File: src/rtl/ddr_rd_engine.sv
// rtl/ddr_rd_engine.sv - AXI4 single-burst read master with AXI-Stream beat output
//
// Accepts one-burst read commands, issues one INCR burst on AR, forwards the R beats
// through a one-entry output register onto an AXI-Stream port, and keeps sticky
// error flags plus bandwidth counters.
//
// Ports:
//   clk, rstn                      clock, asynchronous active-low reset
//   RSTART_REG/RADDR_REG/RLENGTH_REG  command pulse, byte address, beat count ([4:0] used)
//   RIDLE_REG                      1 = idle and ready for a command
//   m_axi_ar*                      AR channel (arsize/arburst constant)
//   m_axi_r*                       R channel
//   m_axis_t*                      output stream, tlast on the final beat of a burst
//   clr_stats                      synchronous clear of err_o and counters
//   err_o                          sticky {len, align, resp, last}
//   beat_cnt_o / busy_cyc_o        accepted R beats / cycles spent not idle
module ddr_rd_engine #(
    parameter int DATA_W  = 64,
    parameter int ADDR_W  = 32,
    parameter int MAX_LEN = 16
) (
    input  logic              clk,
    input  logic              rstn,
    input  logic              RSTART_REG,
    input  logic [ADDR_W-1:0] RADDR_REG,
    input  logic [31:0]       RLENGTH_REG,
    output logic              RIDLE_REG,
    output logic [ADDR_W-1:0] m_axi_araddr,
    output logic [7:0]        m_axi_arlen,
    output logic [2:0]        m_axi_arsize,
    output logic [1:0]        m_axi_arburst,
    output logic              m_axi_arvalid,
    input  logic              m_axi_arready,
    input  logic [DATA_W-1:0] m_axi_rdata,
    input  logic [1:0]        m_axi_rresp,
    input  logic              m_axi_rlast,
    input  logic              m_axi_rvalid,
    output logic              m_axi_rready,
    output logic [DATA_W-1:0] m_axis_tdata,
    output logic              m_axis_tlast,
    output logic              m_axis_tvalid,
    input  logic              m_axis_tready,
    input  logic              clr_stats,
    output logic [3:0]        err_o,
    output logic [31:0]       beat_cnt_o,
    output logic [31:0]       busy_cyc_o
);

    localparam int             BYTES_LOG = $clog2(DATA_W / 8);
    localparam logic [5:0]     MAX_LEN_W = 6'(MAX_LEN);

    typedef enum logic [1:0] {
        S_IDLE  = 2'd0,
        S_AR    = 2'd1,
        S_DATA  = 2'd2,
        S_DRAIN = 2'd3
    } state_t;

    state_t              state_q;
    logic                ridle_q;
    logic [ADDR_W-1:0]   araddr_q;
    logic [7:0]          arlen_q;
    logic                arvalid_q;
    logic [4:0]          len_q;
    logic [4:0]          bcnt_q;
    logic [DATA_W-1:0]   tdata_q;
    logic                tvalid_q;
    logic                tlast_q;
    logic [3:0]          err_q, err_d, err_set;
    logic [31:0]         beat_cnt_q, beat_cnt_d;
    logic [31:0]         busy_cyc_q, busy_cyc_d;

    logic [4:0]          len_w;
    logic                len_bad, align_bad, cross_bad, cmd_ok;
    logic [13:0]         end_off;
    logic                rready;
    logic                r_hs, s_hs;
    logic [4:0]          beat_num;
    logic                is_final;
    logic                unused_bits;

    assign len_w     = RLENGTH_REG[4:0];
    assign len_bad   = (len_w == 5'd0) || ({1'b0, len_w} > MAX_LEN_W);
    assign align_bad = |RADDR_REG[BYTES_LOG-1:0];
    // One past the last byte of the burst within its 4 KB page; beyond 0x1000 means a crossing.
    assign end_off   = {2'b00, RADDR_REG[11:0]} + (14'(len_w) << BYTES_LOG);
    assign cross_bad = end_off > 14'h1000;
    assign cmd_ok    = !(len_bad || align_bad || cross_bad);

    // Accept an R beat whenever the output register is empty or is being drained this cycle.
    assign rready    = (state_q == S_DATA) && (!tvalid_q || m_axis_tready);
    assign r_hs      = m_axi_rvalid && rready;
    assign s_hs      = tvalid_q && m_axis_tready;
    assign beat_num  = bcnt_q + 5'd1;
    assign is_final  = (beat_num == len_q);

    assign unused_bits = ^RLENGTH_REG[31:5];

    always_comb begin
        err_set = 4'b0000;
        if (state_q == S_IDLE && RSTART_REG) begin
            err_set[3] = len_bad;
            err_set[2] = align_bad || cross_bad;
        end
        if (r_hs) begin
            err_set[1] = (m_axi_rresp != 2'b00);
            err_set[0] = (m_axi_rlast != is_final);
        end
        // Clear wins over any same-cycle update.
        err_d      = clr_stats ? 4'b0000 : (err_q | err_set);
        beat_cnt_d = clr_stats ? 32'd0 : (beat_cnt_q + {31'd0, r_hs});
        busy_cyc_d = clr_stats ? 32'd0 : (busy_cyc_q + {31'd0, !ridle_q});
    end

    always_ff @(posedge clk or negedge rstn) begin
        if (!rstn) begin
            state_q    <= S_IDLE;
            ridle_q    <= 1'b1;
            araddr_q   <= '0;
            arlen_q    <= 8'd0;
            arvalid_q  <= 1'b0;
            len_q      <= 5'd0;
            bcnt_q     <= 5'd0;
            tdata_q    <= '0;
            tvalid_q   <= 1'b0;
            tlast_q    <= 1'b0;
            err_q      <= 4'b0000;
            beat_cnt_q <= 32'd0;
            busy_cyc_q <= 32'd0;
        end else begin
            err_q      <= err_d;
            beat_cnt_q <= beat_cnt_d;
            busy_cyc_q <= busy_cyc_d;
            unique case (state_q)
                S_IDLE: begin
                    if (RSTART_REG && cmd_ok) begin
                        araddr_q  <= RADDR_REG;
                        arlen_q   <= 8'(len_w) - 8'd1;
                        len_q     <= len_w;
                        bcnt_q    <= 5'd0;
                        arvalid_q <= 1'b1;
                        ridle_q   <= 1'b0;
                        state_q   <= S_AR;
                    end
                end
                S_AR: begin
                    if (m_axi_arready) begin
                        arvalid_q <= 1'b0;
                        state_q   <= S_DATA;
                    end
                end
                S_DATA: begin
                    if (r_hs) begin
                        tdata_q  <= m_axi_rdata;
                        tvalid_q <= 1'b1;
                        tlast_q  <= is_final;
                        bcnt_q   <= beat_num;
                        // The counted final beat ends the burst whatever rlast says.
                        if (is_final) begin
                            state_q <= S_DRAIN;
                        end
                    end else if (s_hs) begin
                        tvalid_q <= 1'b0;
                        tlast_q  <= 1'b0;
                    end
                end
                S_DRAIN: begin
                    if (s_hs) begin
                        tvalid_q <= 1'b0;
                        tlast_q  <= 1'b0;
                        if (tlast_q) begin
                            ridle_q <= 1'b1;
                            state_q <= S_IDLE;
                        end
                    end
                end
                default: state_q <= S_IDLE;
            endcase
        end
    end

    assign RIDLE_REG     = ridle_q;
    assign m_axi_araddr  = araddr_q;
    assign m_axi_arlen   = arlen_q;
    assign m_axi_arsize  = 3'(BYTES_LOG);
    assign m_axi_arburst = 2'b01;
    assign m_axi_arvalid = arvalid_q;
    assign m_axi_rready  = rready;
    assign m_axis_tdata  = tdata_q;
    assign m_axis_tlast  = tlast_q;
    assign m_axis_tvalid = tvalid_q;
    assign err_o         = err_q;
    assign beat_cnt_o    = beat_cnt_q;
    assign busy_cyc_o    = busy_cyc_q;

endmodule
File: config.mk
export PLATFORM = ihp-sg13g2
export DESIGN_NAME = ddr_rd_engine
export DESIGN_NICKNAME = d
export VERILOG_FILES = /design/src/rtl/ddr_rd_engine.sv
export SDC_FILE = /design/constraint.sdc
export NUM_CORES = 1
export LEC_CHECK = 0
export ABC_CLOCK_PERIOD_IN_PS = 2100
export BUFFER_PORTS_ARGS = -buffer_cell sg13g2_buf_2
export CAP_MARGIN = 5
export CORE_MARGIN = 20
export CORE_UTILIZATION = 28
export DETAILED_ROUTE_END_ITERATION = 10
export SYNTH_ARGS = -nofsm -noshare
export SYNTH_HDL_FRONTEND = slang
export SYNTH_SLANG_ARGS = --single-unit
File: constraint.sdc
create_clock -name clk -period 2.1 [get_ports clk]
set_clock_uncertainty 0.1 [all_clocks]
set_input_delay 0.525 -clock clk [delete_from_list [all_inputs] [get_ports clk]]
set_output_delay 0.525 -clock clk [all_outputs]
set_load 0.02 [all_outputs]
=== Yosys cells after proc, flatten, opt, wreduce, memory -nomap -nowiden ===
Cells that the tools add are included.
Widths: inputs -> output; s select.

* Register bits after elaboration: 188
* Input bits: 138
* Output and inout bits: 182
* Logic and storage cells: 87

* $add $sub $neg: 5
* Magnitude comparators: 2
* Equality and inequality tests: 11
* Mux-type cells: 28
* Bitwise operators: 1
* Reduce and logical (&&, ||, !) cells: 27

{| class="wikitable"
|+ Operator list
! kind !! count
|-
| $add 32x1->32 || 2
|-
| $mux 32 || 2
|-
| $mux 2 || 8
|-
| $add 12x8->13 || 1
|-
| $gt 13x13->1 const B || 1
|-
| $mux 5 || 2
|-
| $ne 2x2->1 const B || 5
|-
| $pmux 5 s2 || 1
|-
| $reduce_bool 2->1 || 5
|-
| $mux 1 || 9
|-
| $pmux 1 s2 || 4
|-
| $pmux 2 s4 || 1
|-
| $reduce_and 3->1 || 2
|-
| $reduce_and 6->1 || 1
|-
| $sub 5x1->6 const B || 1
|-
| $add 5x1->5 const B || 1
|-
| $eq 5x5->1 || 1
|-
| $gt 5x5->1 const B || 1
|-
| $logic_and 1x1->1 || 5
|-
| $logic_not 5->1 || 1
|-
| $logic_or 1x1->1 || 5
|-
| $eq 2x2->1 const B || 2
|-
| $mux 4 || 1
|-
| $or 4x4->4 || 1
|-
| 8 further kinds || 11
|}

=== Logic depth before layout (Yosys ltp) ===
Gate-level depths: netlist of the first run.

* Depth in word-level cells: 8
* Depth in mapped cells: 10
* Depth with buffers taken out: 7

=== Worst setup path after synthesis of the first run ===
Ideal clock, no wire load.

* Kind: input to register
* From: input RLENGTH_REG[3]
* To: register araddr_q[27] (netlist: m_axi_araddr[27])
* Setup time: 0.122 ns
* Arrival: 1.845 ns
* Data required time: 1.878 ns
* Path slack: 0.033 ns
* Stages on the path: 10
* Buffers on the path: 3
* Path through: buf_2 -> xor2_1 -> and3_1 -> o21ai_1 -> a21o_1 -> a21o_1 -> nor3_1 -> buf_2 -> buf_2 -> mux2_1

* Word-level cells in the longest chain between the ends: 7
* Elaborated cells between the ends (all ways): 10
* Classes of those cells: add/sub (1); order compare (2); reduce/logical (7)

{| class="wikitable"
|+ Ends and longest elaborated chain
! what !! line !! text
|-
| from (decl) || 26 || <nowiki>input logic [31:0] RLENGTH_REG,</nowiki>
|-
| branches (longest 3 deep; another with $add 12x8->13) || n/a ||
|-
| $logic_or 1x1->1 * || 88 || <nowiki>assign cmd_ok = !(len_bad || align_bad || cross_bad);</nowiki>
|-
| $logic_not 1->1 * || 88 ||
|-
| $logic_and 1x1->1 * || 136 || <nowiki>if (RSTART_REG && cmd_ok) begin</nowiki>
|-
| $reduce_and 2->1 (no source line) * || n/a ||
|-
| to (signal assigned) || 119 || <nowiki>araddr_q <= '0;</nowiki>
|-
| to (signal assigned) || 137 || <nowiki>araddr_q <= RADDR_REG;</nowiki>
|-
| to (decl) || 61 || <nowiki>logic [ADDR_W-1:0] araddr_q;</nowiki>
|}

Every way passes the cells marked *.
A chain may end at the register's enable or synchronous reset.

=== Worst setup path after layout of the first run ===
* From: register state_q[1]
* To: register beat_cnt_q[31] (netlist: beat_cnt_o[31])

* Word-level cells in the longest chain between the ends: 5

{| class="wikitable"
|+ Ends and longest elaborated chain
! what !! line !! text
|-
| from (decl) || 59 || <nowiki>state_t state_q;</nowiki>
|-
| from (signal assigned) || 117 || <nowiki>state_q <= S_IDLE;</nowiki>
|-
| from (signal assigned) || 143 || <nowiki>state_q <= S_AR;</nowiki>
|-
| from (signal assigned) || 149 || <nowiki>state_q <= S_DATA;</nowiki>
|-
| $eq 2x2->1 || 91 || <nowiki>assign rready = (state_q == S_DATA) && (!tvalid_q || m_axis_tready);</nowiki>
|-
| $logic_and 1x1->1 || 91 ||
|-
| $logic_and 1x1->1 || 92 || <nowiki>assign r_hs = m_axi_rvalid && rready;</nowiki>
|-
| $add 32x1->32 || 111 || <nowiki>beat_cnt_d = clr_stats ? 32'd0 : (beat_cnt_q + {31'd0, r_hs});</nowiki>
|-
| $mux 32 || 111 ||
|-
| net beat_cnt_d[31] || 70 || <nowiki>logic [31:0] beat_cnt_q, beat_cnt_d;</nowiki>
|-
| to (signal assigned) || 132 || <nowiki>beat_cnt_q <= beat_cnt_d;</nowiki>
|-
| to (decl) || 70 ||
|}

The timed path passes the listed nets, and every way through them passes these cells.

==> results.json, run 1 <==
{
  "first_pass_iters": 4,
  "die_w_um": 271.5,
  "via_count": 6057,
  "syn_area_um2": 15000,
  "p_leak_nw": 2191,
  "reg2reg_depth": 8,
  "area_growth_pct": 30.32,
  "antenna_found_initial": 0,
  "crit_path_end_kind": "register",
  "power_frac_clock_pct": 26.3,
  "p_per_area_nw_per_um2": 668.7,
  "nets": 1223,
  "io_buffers": 287,
  "place_congestion": 0.5810,
  "violations": "max-fanout violations",
  "n_fill_cell": 3210,
  "rows": 60,
  "root_buffer": "buf_8",
  "final-max-slew-violation-count": 0,
  "wl_metal3_um": 17300,
  "worstPathMaxFanout": 8,
  "crit_type": "reg2reg",
  "numCtsBuffers": 49,
  "wl_per_cell_um": 31.98,
  "clock_path_buffers": 3,
  "hp-class": "reg2reg",
  "setup_viol": 0,
  "die_y_um": 271.5,
  "p_comb_share_pct": 22.5,
  "metal2_length_um": 17440,
  "min_path_cells": 1,
  "clk_pin_slew_ns": 0.03,
  "drt-total-wl_um": 34820,
  "drt-initial-drc-count": 169,
  "drv_fanout": 1,
  "post_layout_nonfiller_instances": 1089,
  "netlist_instances": 701,
  "slew_headroom_pct": 86.79,
  "dp_hpwl_um": 27780,
  "worstMarginPinSlew_ns": 0.3312,
  "post-cts-setup-buffers": 0,
  "vias_per_cell": 5.562,
  "cp.required_ns": 2.25,
  "finalSetupTns_ns": 0,
  "pin_count": 320,
  "max-vdd-ir-drop_uv": 14820,
  "synth_cell_type_count": 34,
  "ff_latch_area_um2": 9112,
  "drtAntennaViolNets": 0,
  "swShare_pct": 23.55,
  "wl_metal4_um": 84,
  "h-tree-depth": 5,
  "yosys_warnings": 1,
  "overflow": 0,
  "grt_pass1_vias": 6656,
  "cts_hold_buffers": 0,
  "drive_gt1_share_pct": 32.97,
  "synth_flop_cell": "dfrbpq_1",
  "place_inst": 1034,
  "tapCellCount": 0,
  "critPathLaunchType": "register",
  "rsz0062_at_grt": "no",
  "syn_area_per_cell_um2": 21.40,
  "arrival_ns": 2.01,
  "fmax_ghz": 0.5355,
  "grt_usage_pct": 6.111,
  "grt_pass1_wl_um": 50900,
  "die_area_um2": 73690,
  "cts_resized": 0,
  "antennaDiodeCount": 0,
  "ys_ff_latch": 186,
  "p_switching_mw": 3.079,
  "drv_cap": 0,
  "grt_start_max_net_pins": 17,
  "initial_utilization_pct": 28.65,
  "hold_viol": 0,
  "post-route-period-util_pct": 88.93,
  "cts_tree": "built",
  "multi_input_area_um2": 5342,
  "finalCriticalPeriod_ns": 1.868,
  "outcome": "finished with violations",
  "p_seq_share_pct": 51.3,
  "coreArea_um2": 52360,
  "intPower_mw": 9.992,
  "clk_latency_ns": 0.37,
  "synth-seq-area-share_pct": 60.74,
  "drc_errors": 0,
  "cts_sinks": 186
}
## worst max-delay path, cell delays in order, from the launching register on
cell,delay (ns)
dfrbpq_1,0.26
nor2b_2,0.21
nand4_1,0.21
or4_1,0.25
nor3_1,0.12
buf_1,0.12
and4_1,0.19
nand4_1,0.14
mux2_1,0.16
## cells by family after synthesis
logic type      after synthesis  share of synthesized area (%)
flops                       186                          60.74
buf+inv                      70                          3.556
mux                         105                          12.70
other cells                   2                        0.09676
xor+xnor                     69                          6.676
compound gates               42                          2.841
simple gates                227                          13.39
## through the flow
stage	area (µm²)	hold slack (ns)	setup WS, ns	util, %	power [mW]
floorplan	15020	0.2029	0.03316	-	8.424
global placement	18010	0.1639	-0.01822	34.40	9.680
detailed placement	18010	0.1646	-0.07951	34.40	9.703
CTS	19550	0.1733	0.2191	37.34	13.17
global route	19550	0.1807	0.07635	37.34	13.62
finish	19550	0.1715	0.2324	37.34	13.07
## metal layers
layer / up-vias / part of all wire (%) / track usage, %
Metal1: 3279 / - / -
Metal2: 2765 / 50 / 13.83
Metal3: 13 / 50 / 10.88
Metal4: 0 / 0.24 / 0
Metal5: - / 0 / 0
## cells in the mapped netlist (2+ instances only)
library cell	n	share of area, %
dfrbpq_1	186	61
mux2_1	105	13
nor2_1	79	3.8
nand2_1	37	1.8
xor2_1	37	3.6
buf_1	36	1.7
xnor2_1	32	3.1
inv_1	24	0.87
nand3_1	23	1.4
and2_1	20	1.2
o21ai_1	19	1.1
nand4_1	16	1.2
nor3_1	13	0.79
and4_1	12	1.2
a21oi_1	8	0.48
buf_2	8	0.48
a22oi_1	7	0.51
a21o_1	6	0.51
and3_1	6	0.51
nor2b_1	6	0.36
or2_1	4	0.24
nand2b_1	3	0.18
nand3b_1	2	0.17
or3_1	2	0.17
## worst paths after layout
check | start | to | slack (ns)
worst min-delay path | m_axi_araddr[2]$_DFFE_PN0P_ | m_axi_araddr[2]$_DFFE_PN0P_ | 0.17
worst min register to register | m_axi_araddr[2]$_DFFE_PN0P_ | m_axi_araddr[2]$_DFFE_PN0P_ | 0.17
worst max register to register | state_q[1]$_DFFE_PN0P_ | beat_cnt_o[31]$_DFF_PN0_ | 0.23
worst max-delay path | state_q[1]$_DFFE_PN0P_ | beat_cnt_o[31]$_DFF_PN0_ | 0.23
max in group asynchronous | rstn | m_axis_tdata[45]$_DFFE_PN0P_ | 1.02
min in group asynchronous | rstn | m_axi_arlen[6]$_DFFE_PN0P_ | 0.34
## sequential cells by signal, summed over array words and instances (netlist names), 2 cells and up
name and count:
m_axi_arlen 6, len_q 5, m_axi_araddr 32, err_o 4
busy_cyc_o 32, state_q 2, beat_cnt_o 32, bcnt_q 5
m_axis_tdata 64
## cell type report
class                           instances  area share [%]
Sequential cell                       186           46.61
Multi-Input combinational cell        443           27.32
Timing Repair Buffer                  376           17.35
Clock buffer                           49           7.694
Inverter                               24          0.6682
Tie cell                                5          0.1856
Clock inverter                          6          0.1671
## power by group through the flow
stage / Combinational, mW / Sequential [mW] / Clock [mW]
6_report: 2.94 / 6.70 / 3.43
4_1_cts: 2.97 / 6.71 / 3.49
2_1_floorplan: 1.21 / 7.22 / 0
3_3_place_gp: 2.95 / 6.73 / 0
5_1_grt: 3.16 / 6.80 / 3.65
3_5_place_dp: 2.95 / 6.75 / 0
## cell usage in the layout (no fill, tap or decap), types with 16 or more instances in the layout
cell type / count
nand4_1: 16
nand2_1: 37
nand3_1: 23
dfrbpq_1: 186
inv_1: 30
xor2_1: 37
buf_16: 16
o21ai_1: 19
mux2_1: 105
nor2_1: 79
buf_1: 70
and2_1: 20
buf_8: 39
buf_2: 296
xnor2_1: 32
No activity file was read; power rests on OpenSTA's default activity.
==> inputs of run 2 (changes only) <==
==> constraint.sdc (replaced) <==
create_clock -name clk -period 2.1 [get_ports clk]
set_clock_uncertainty 0.1 [all_clocks]
set_input_delay 0.42 -clock clk [delete_from_list [all_inputs] [get_ports clk]]
set_output_delay 0.42 -clock clk [all_outputs]
set_load 0.02 [all_outputs]
==> results.json, run 2 (same netlist as run 1, synthesis figures left out) <==
{
  "outcome": "finished with violations",
  "violations": "max-fanout violations",
  "cts_sinks": 186,
  "dp_hpwl_um": 27880,
  "rows": 60,
  "drv_fanout": 1,
  "root_buffer": "buf_8",
  "arrival_ns": 2.03,
  "drt-initial-drc-count": 133,
  "rsz0062_at_grt": "no",
  "coreArea_um2": 52360,
  "p_per_area_nw_per_um2": 671.4,
  "pin_count": 320,
  "placed_cell_area_um2": 17860,
  "setup_viol": 0,
  "final_cell_mix": "buf_2, dfrbpq_1, mux2_1",
  "die_area_um2": 73690,
  "finalCriticalPeriod_ns": 1.874,
  "worstHoldStart": "clr_stats",
  "finalPower_mw": 13.03,
  "post-cts-setup-buffers": 0,
  "final-max-slew-violation-count": 0,
  "final_cell_area_um2": 19400,
  "p_leak_nw": 2190,
  "initial_utilization_pct": 28.65,
  "hold_viol": 0,
  "grt_pass1_wl_um": 50920,
  "min_path_cells": 2,
  "drive_gt1_share_pct": 32.50,
  "grt_start_max_net_pins": 17,
  "cp-startpoint": "state_q[1]$_DFFE_PN0P_",
  "via_count": 5978,
  "worstMarginPinSlew_ns": 0.3331,
  "vias_per_cell": 5.535,
  "finalSetupTns_ns": 0,
  "grt_usage_pct": 6.085,
  "crit_type": "reg2reg",
  "max-vdd-ir-drop_uv": 6956,
  "largest_reg_flops": 64,
  "fin_hold_ws_ns": 0.1209,
  "pre_cts_slack_ns": -0.02100,
  "die_w_um": 271.5,
  "tapCellCount": 0,
  "clock_path_buffers": 3,
  "drc_errors": 0,
  "reg2reg_depth": 7,
  "drtAntennaViolNets": 0,
  "area_growth_pct": 29.33,
  "antennaDiodeCount": 0,
  "wl_per_cell_um": 31.86,
  "fmax_ghz": 0.5336,
  "cts_resized": 0,
  "h-tree-depth": 5,
  "place_congestion": 0.5817,
  "reg2reg_from": "state_q[1]$_DFFE_PN0P_",
  "slew_headroom_pct": 86.72,
  "worst_slack_ns": 0.2259,
  "clk_latency_ns": 0.37,
  "first_pass_iters": 4,
  "n_fill_cell": 3251,
  "crit_path_end_kind": "register",
  "io_buffers": 287,
  "clk_pin_slew_ns": 0.03,
  "critPathLaunchType": "register",
  "antenna_found_initial": 0,
  "cp.required_ns": 2.25,
  "overflow": 0,
  "grt_pass1_vias": 6648,
  "layout_commonest_cell": "buf_2",
  "cts_tree": "built",
  "nets": 1214,
  "numCtsBuffers": 49,
  "cts_hold_buffers": 0,
  "drv_cap": 0,
  "hp-class": "in2reg",
  "die_y_um": 271.5,
  "post-route-period-util_pct": 89.24,
  "drt-total-wl_um": 34410,
  "worstPathMaxFanout": 8
}
[run 2: changes by cell type in the layout (fill, tap and decap cells not counted), sizes merged]
cell  change
buf       -9
[run 2: final cells by class]
cell class                 instances  area, µm²  share of cell area [%]
multi-input combinational        443       5342                   27.53
clock buffer                      49       1504                   7.753
tie                                5      36.29                  0.1870
clock inverter                     6      32.66                  0.1683
inverter                          24      130.6                  0.6733
sequential                       186       9112                   46.97
timing repair buffer             367       3244                   16.72
[run 2: per-layer routing]
metal,up-vias,global-route usage (%),wire length [µm]
Metal4,0,0,35
Metal5,-,0,0
Metal1,3255,-,-
Metal3,10,10.68,16780
Metal2,2713,13.97,17590
[run 2: worst max-delay path: stages (launching register included)]
cell and delay [ns]:
dfrbpq_1 0.25, nor2b_2 0.20, nand4_1 0.19, or4_1 0.26, nor3_1 0.22, and4_1 0.24, nand4_1 0.14, mux2_1 0.16
[run 2: per-stage QoR]
stage / util [%] / instances
6_report: 37.05 / 1080
5_1_grt: 37.05 / 1080
4_1_cts: 37.05 / 1080
3_5_place_dp: 34.12 / 1025
3_3_place_gp: 34.12 / 1025
2_1_floorplan: - / 704
[run 2: final timing paths]
kind                            slack [ns]                           end
worst max register to register        0.23      beat_cnt_o[31]$_DFF_PN0_
worst min-delay path                  0.12      beat_cnt_o[20]$_DFF_PN0_
worst max-delay path                  0.23      beat_cnt_o[31]$_DFF_PN0_
worst min register to register        0.17   m_axi_araddr[0]$_DFFE_PN0P_
max in group asynchronous             1.07  m_axis_tdata[51]$_DFFE_PN0P_
min in group asynchronous             0.25          len_q[1]$_DFFE_PN0P_
[run 2: power breakdown]
group          internal (mW)  switching [mW]  total [mW]
clock network           2.27            1.13        3.41
registers               6.31           0.401        6.71
logic                   1.40            1.52        2.91
==> inputs of run 3 (changes only) <==
PLACE_DENSITY = 0.54   (was not set)
==> results.json, run 3 (same netlist as run 1, synthesis figures left out) <==
{
  "h-tree-depth": 5,
  "die_y_um": 271.5,
  "drt-total-wl_um": 34960,
  "outcome": "finished with violations",
  "die_area_um2": 73690,
  "fin_util_pct": 37.19,
  "crit_type": "reg2reg",
  "drv_cap": 0,
  "numCtsBuffers": 49,
  "layout_commonest_cell": "buf_2",
  "setup_viol": 0,
  "final_cell_area_um2": 19470,
  "max-vdd-ir-drop_uv": 8731,
  "multi_input_area_um2": 5342,
  "rsz0062_at_grt": "no",
  "crit_path_end_kind": "register",
  "initial_utilization_pct": 28.65,
  "cp_common_cell": "nand4_1",
  "coreArea_um2": 52360,
  "p_per_area_nw_per_um2": 670.3,
  "arrival_ns": 1.94,
  "fin_hold_ws_ns": 0.1371,
  "critPathLaunchType": "register",
  "drtAntennaViolNets": 0,
  "vias_per_cell": 5.495,
  "post-route-period-util_pct": 85.01,
  "drive_gt1_share_pct": 32.66,
  "worst_slack_ns": 0.3149,
  "finalPower_mw": 13.05,
  "cts_tree": "built",
  "clk_pin_slew_ns": 0.03,
  "clk_latency_ns": 0.37,
  "dp_hpwl_um": 27840,
  "n_fill_cell": 3276,
  "worstPathMaxFanout": 7,
  "die_w_um": 271.5,
  "finalSetupTns_ns": 0,
  "cts_resized": 0,
  "placed_cell_area_um2": 17940,
  "grt_pass1_vias": 6793,
  "crit_family": "simple AND/OR/NAND/NOR gates",
  "final_cell_mix": "buf_2, dfrbpq_1, mux2_1",
  "violations": "max-fanout violations",
  "slew_headroom_pct": 88.63,
  "root_buffer": "buf_8",
  "worstMarginPinSlew_ns": 0.2851,
  "worst_path_largest_cell_delay_ns": 0.27,
  "place_congestion": 0.5700,
  "io_buffers": 287,
  "grt_start_max_net_pins": 17,
  "nets": 1218,
  "p_leak_nw": 2183,
  "post-cts-setup-buffers": 0,
  "hold_viol": 0,
  "rows": 60,
  "drv_fanout": 1,
  "grt_usage_pct": 6.141,
  "cts_hold_buffers": 0,
  "drc_errors": 0,
  "cp.required_ns": 2.25,
  "drt-initial-drc-count": 180,
  "fmax_ghz": 0.5602,
  "pre_cts_slack_ns": 0.005530,
  "pin_count": 320,
  "final-max-slew-violation-count": 0,
  "post_layout_nonfiller_instances": 1084,
  "crit_slowest_cell": "or4_1",
  "antennaDiodeCount": 0,
  "grt_pass1_wl_um": 50970,
  "cts_sinks": 186,
  "overflow": 0,
  "cp.buffers_inverters": 0,
  "wl_per_cell_um": 32.25,
  "largest_reg_flops": 64,
  "tapCellCount": 0,
  "hp-class": "in2reg",
  "finalCriticalPeriod_ns": 1.785,
  "ff_latch_area_um2": 9112,
  "clock_path_buffers": 3,
  "via_count": 5957,
  "place_inst": 1029,
  "crit_chain": "nor2b_2, nand4_1, or4_1, nor3_1, and4_1, nand4_1, mux2_1",
  "first_pass_iters": 4,
  "antenna_found_initial": 0,
  "area_growth_pct": 29.81
}
-- run 3: changes by cell type in the layout (fill, tap and decap cells not counted), sizes merged --
cell,delta
buf,+4
-- run 3: power by group --
group	internal (mW)	total (mW)	switching, mW
sequential	6.31	6.70	0.396
combinational	1.40	2.93	1.52
clock	2.27	3.43	1.16
-- run 3: final cells by class --
| type | instances | area share, % |
|---|---|---|
| Clock buffer | 49 | 7.724 |
| Clock inverter | 6 | 0.1677 |
| Inverter | 24 | 0.6708 |
| Multi-Input combinational cell | 443 | 27.43 |
| Sequential cell | 186 | 46.79 |
| Tie cell | 5 | 0.1863 |
| Timing Repair Buffer | 371 | 17.03 |
-- run 3: final timing paths --
path / from / endpoint / slack [ns] / cells past startpoint
max in group asynchronous: rstn / m_axis_tdata[21]$_DFFE_PN0P_ / 1.09 / 4
max reg2reg: state_q[0]$_DFFE_PN0P_ / beat_cnt_o[31]$_DFF_PN0_ / 0.31 / 7
min in group asynchronous: rstn / busy_cyc_o[7]$_DFF_PN0_ / 0.36 / 2
max: state_q[0]$_DFFE_PN0P_ / beat_cnt_o[31]$_DFF_PN0_ / 0.31 / 7
min reg2reg: m_axi_araddr[2]$_DFFE_PN0P_ / m_axi_araddr[2]$_DFFE_PN0P_ / 0.17 / 1
min: RADDR_REG[30] / m_axi_araddr[30]$_DFFE_PN0P_ / 0.14 / 2
-- run 3: routing by layer --
metal	GRT usage (%)	share of wire, %	vias up	wire [µm]
Metal4	0	0.19	0	66
Metal3	10.97	50	10	17330
Metal2	13.84	50	2689	17560
Metal5	0	0	-	0
Metal1	-	-	3258	-
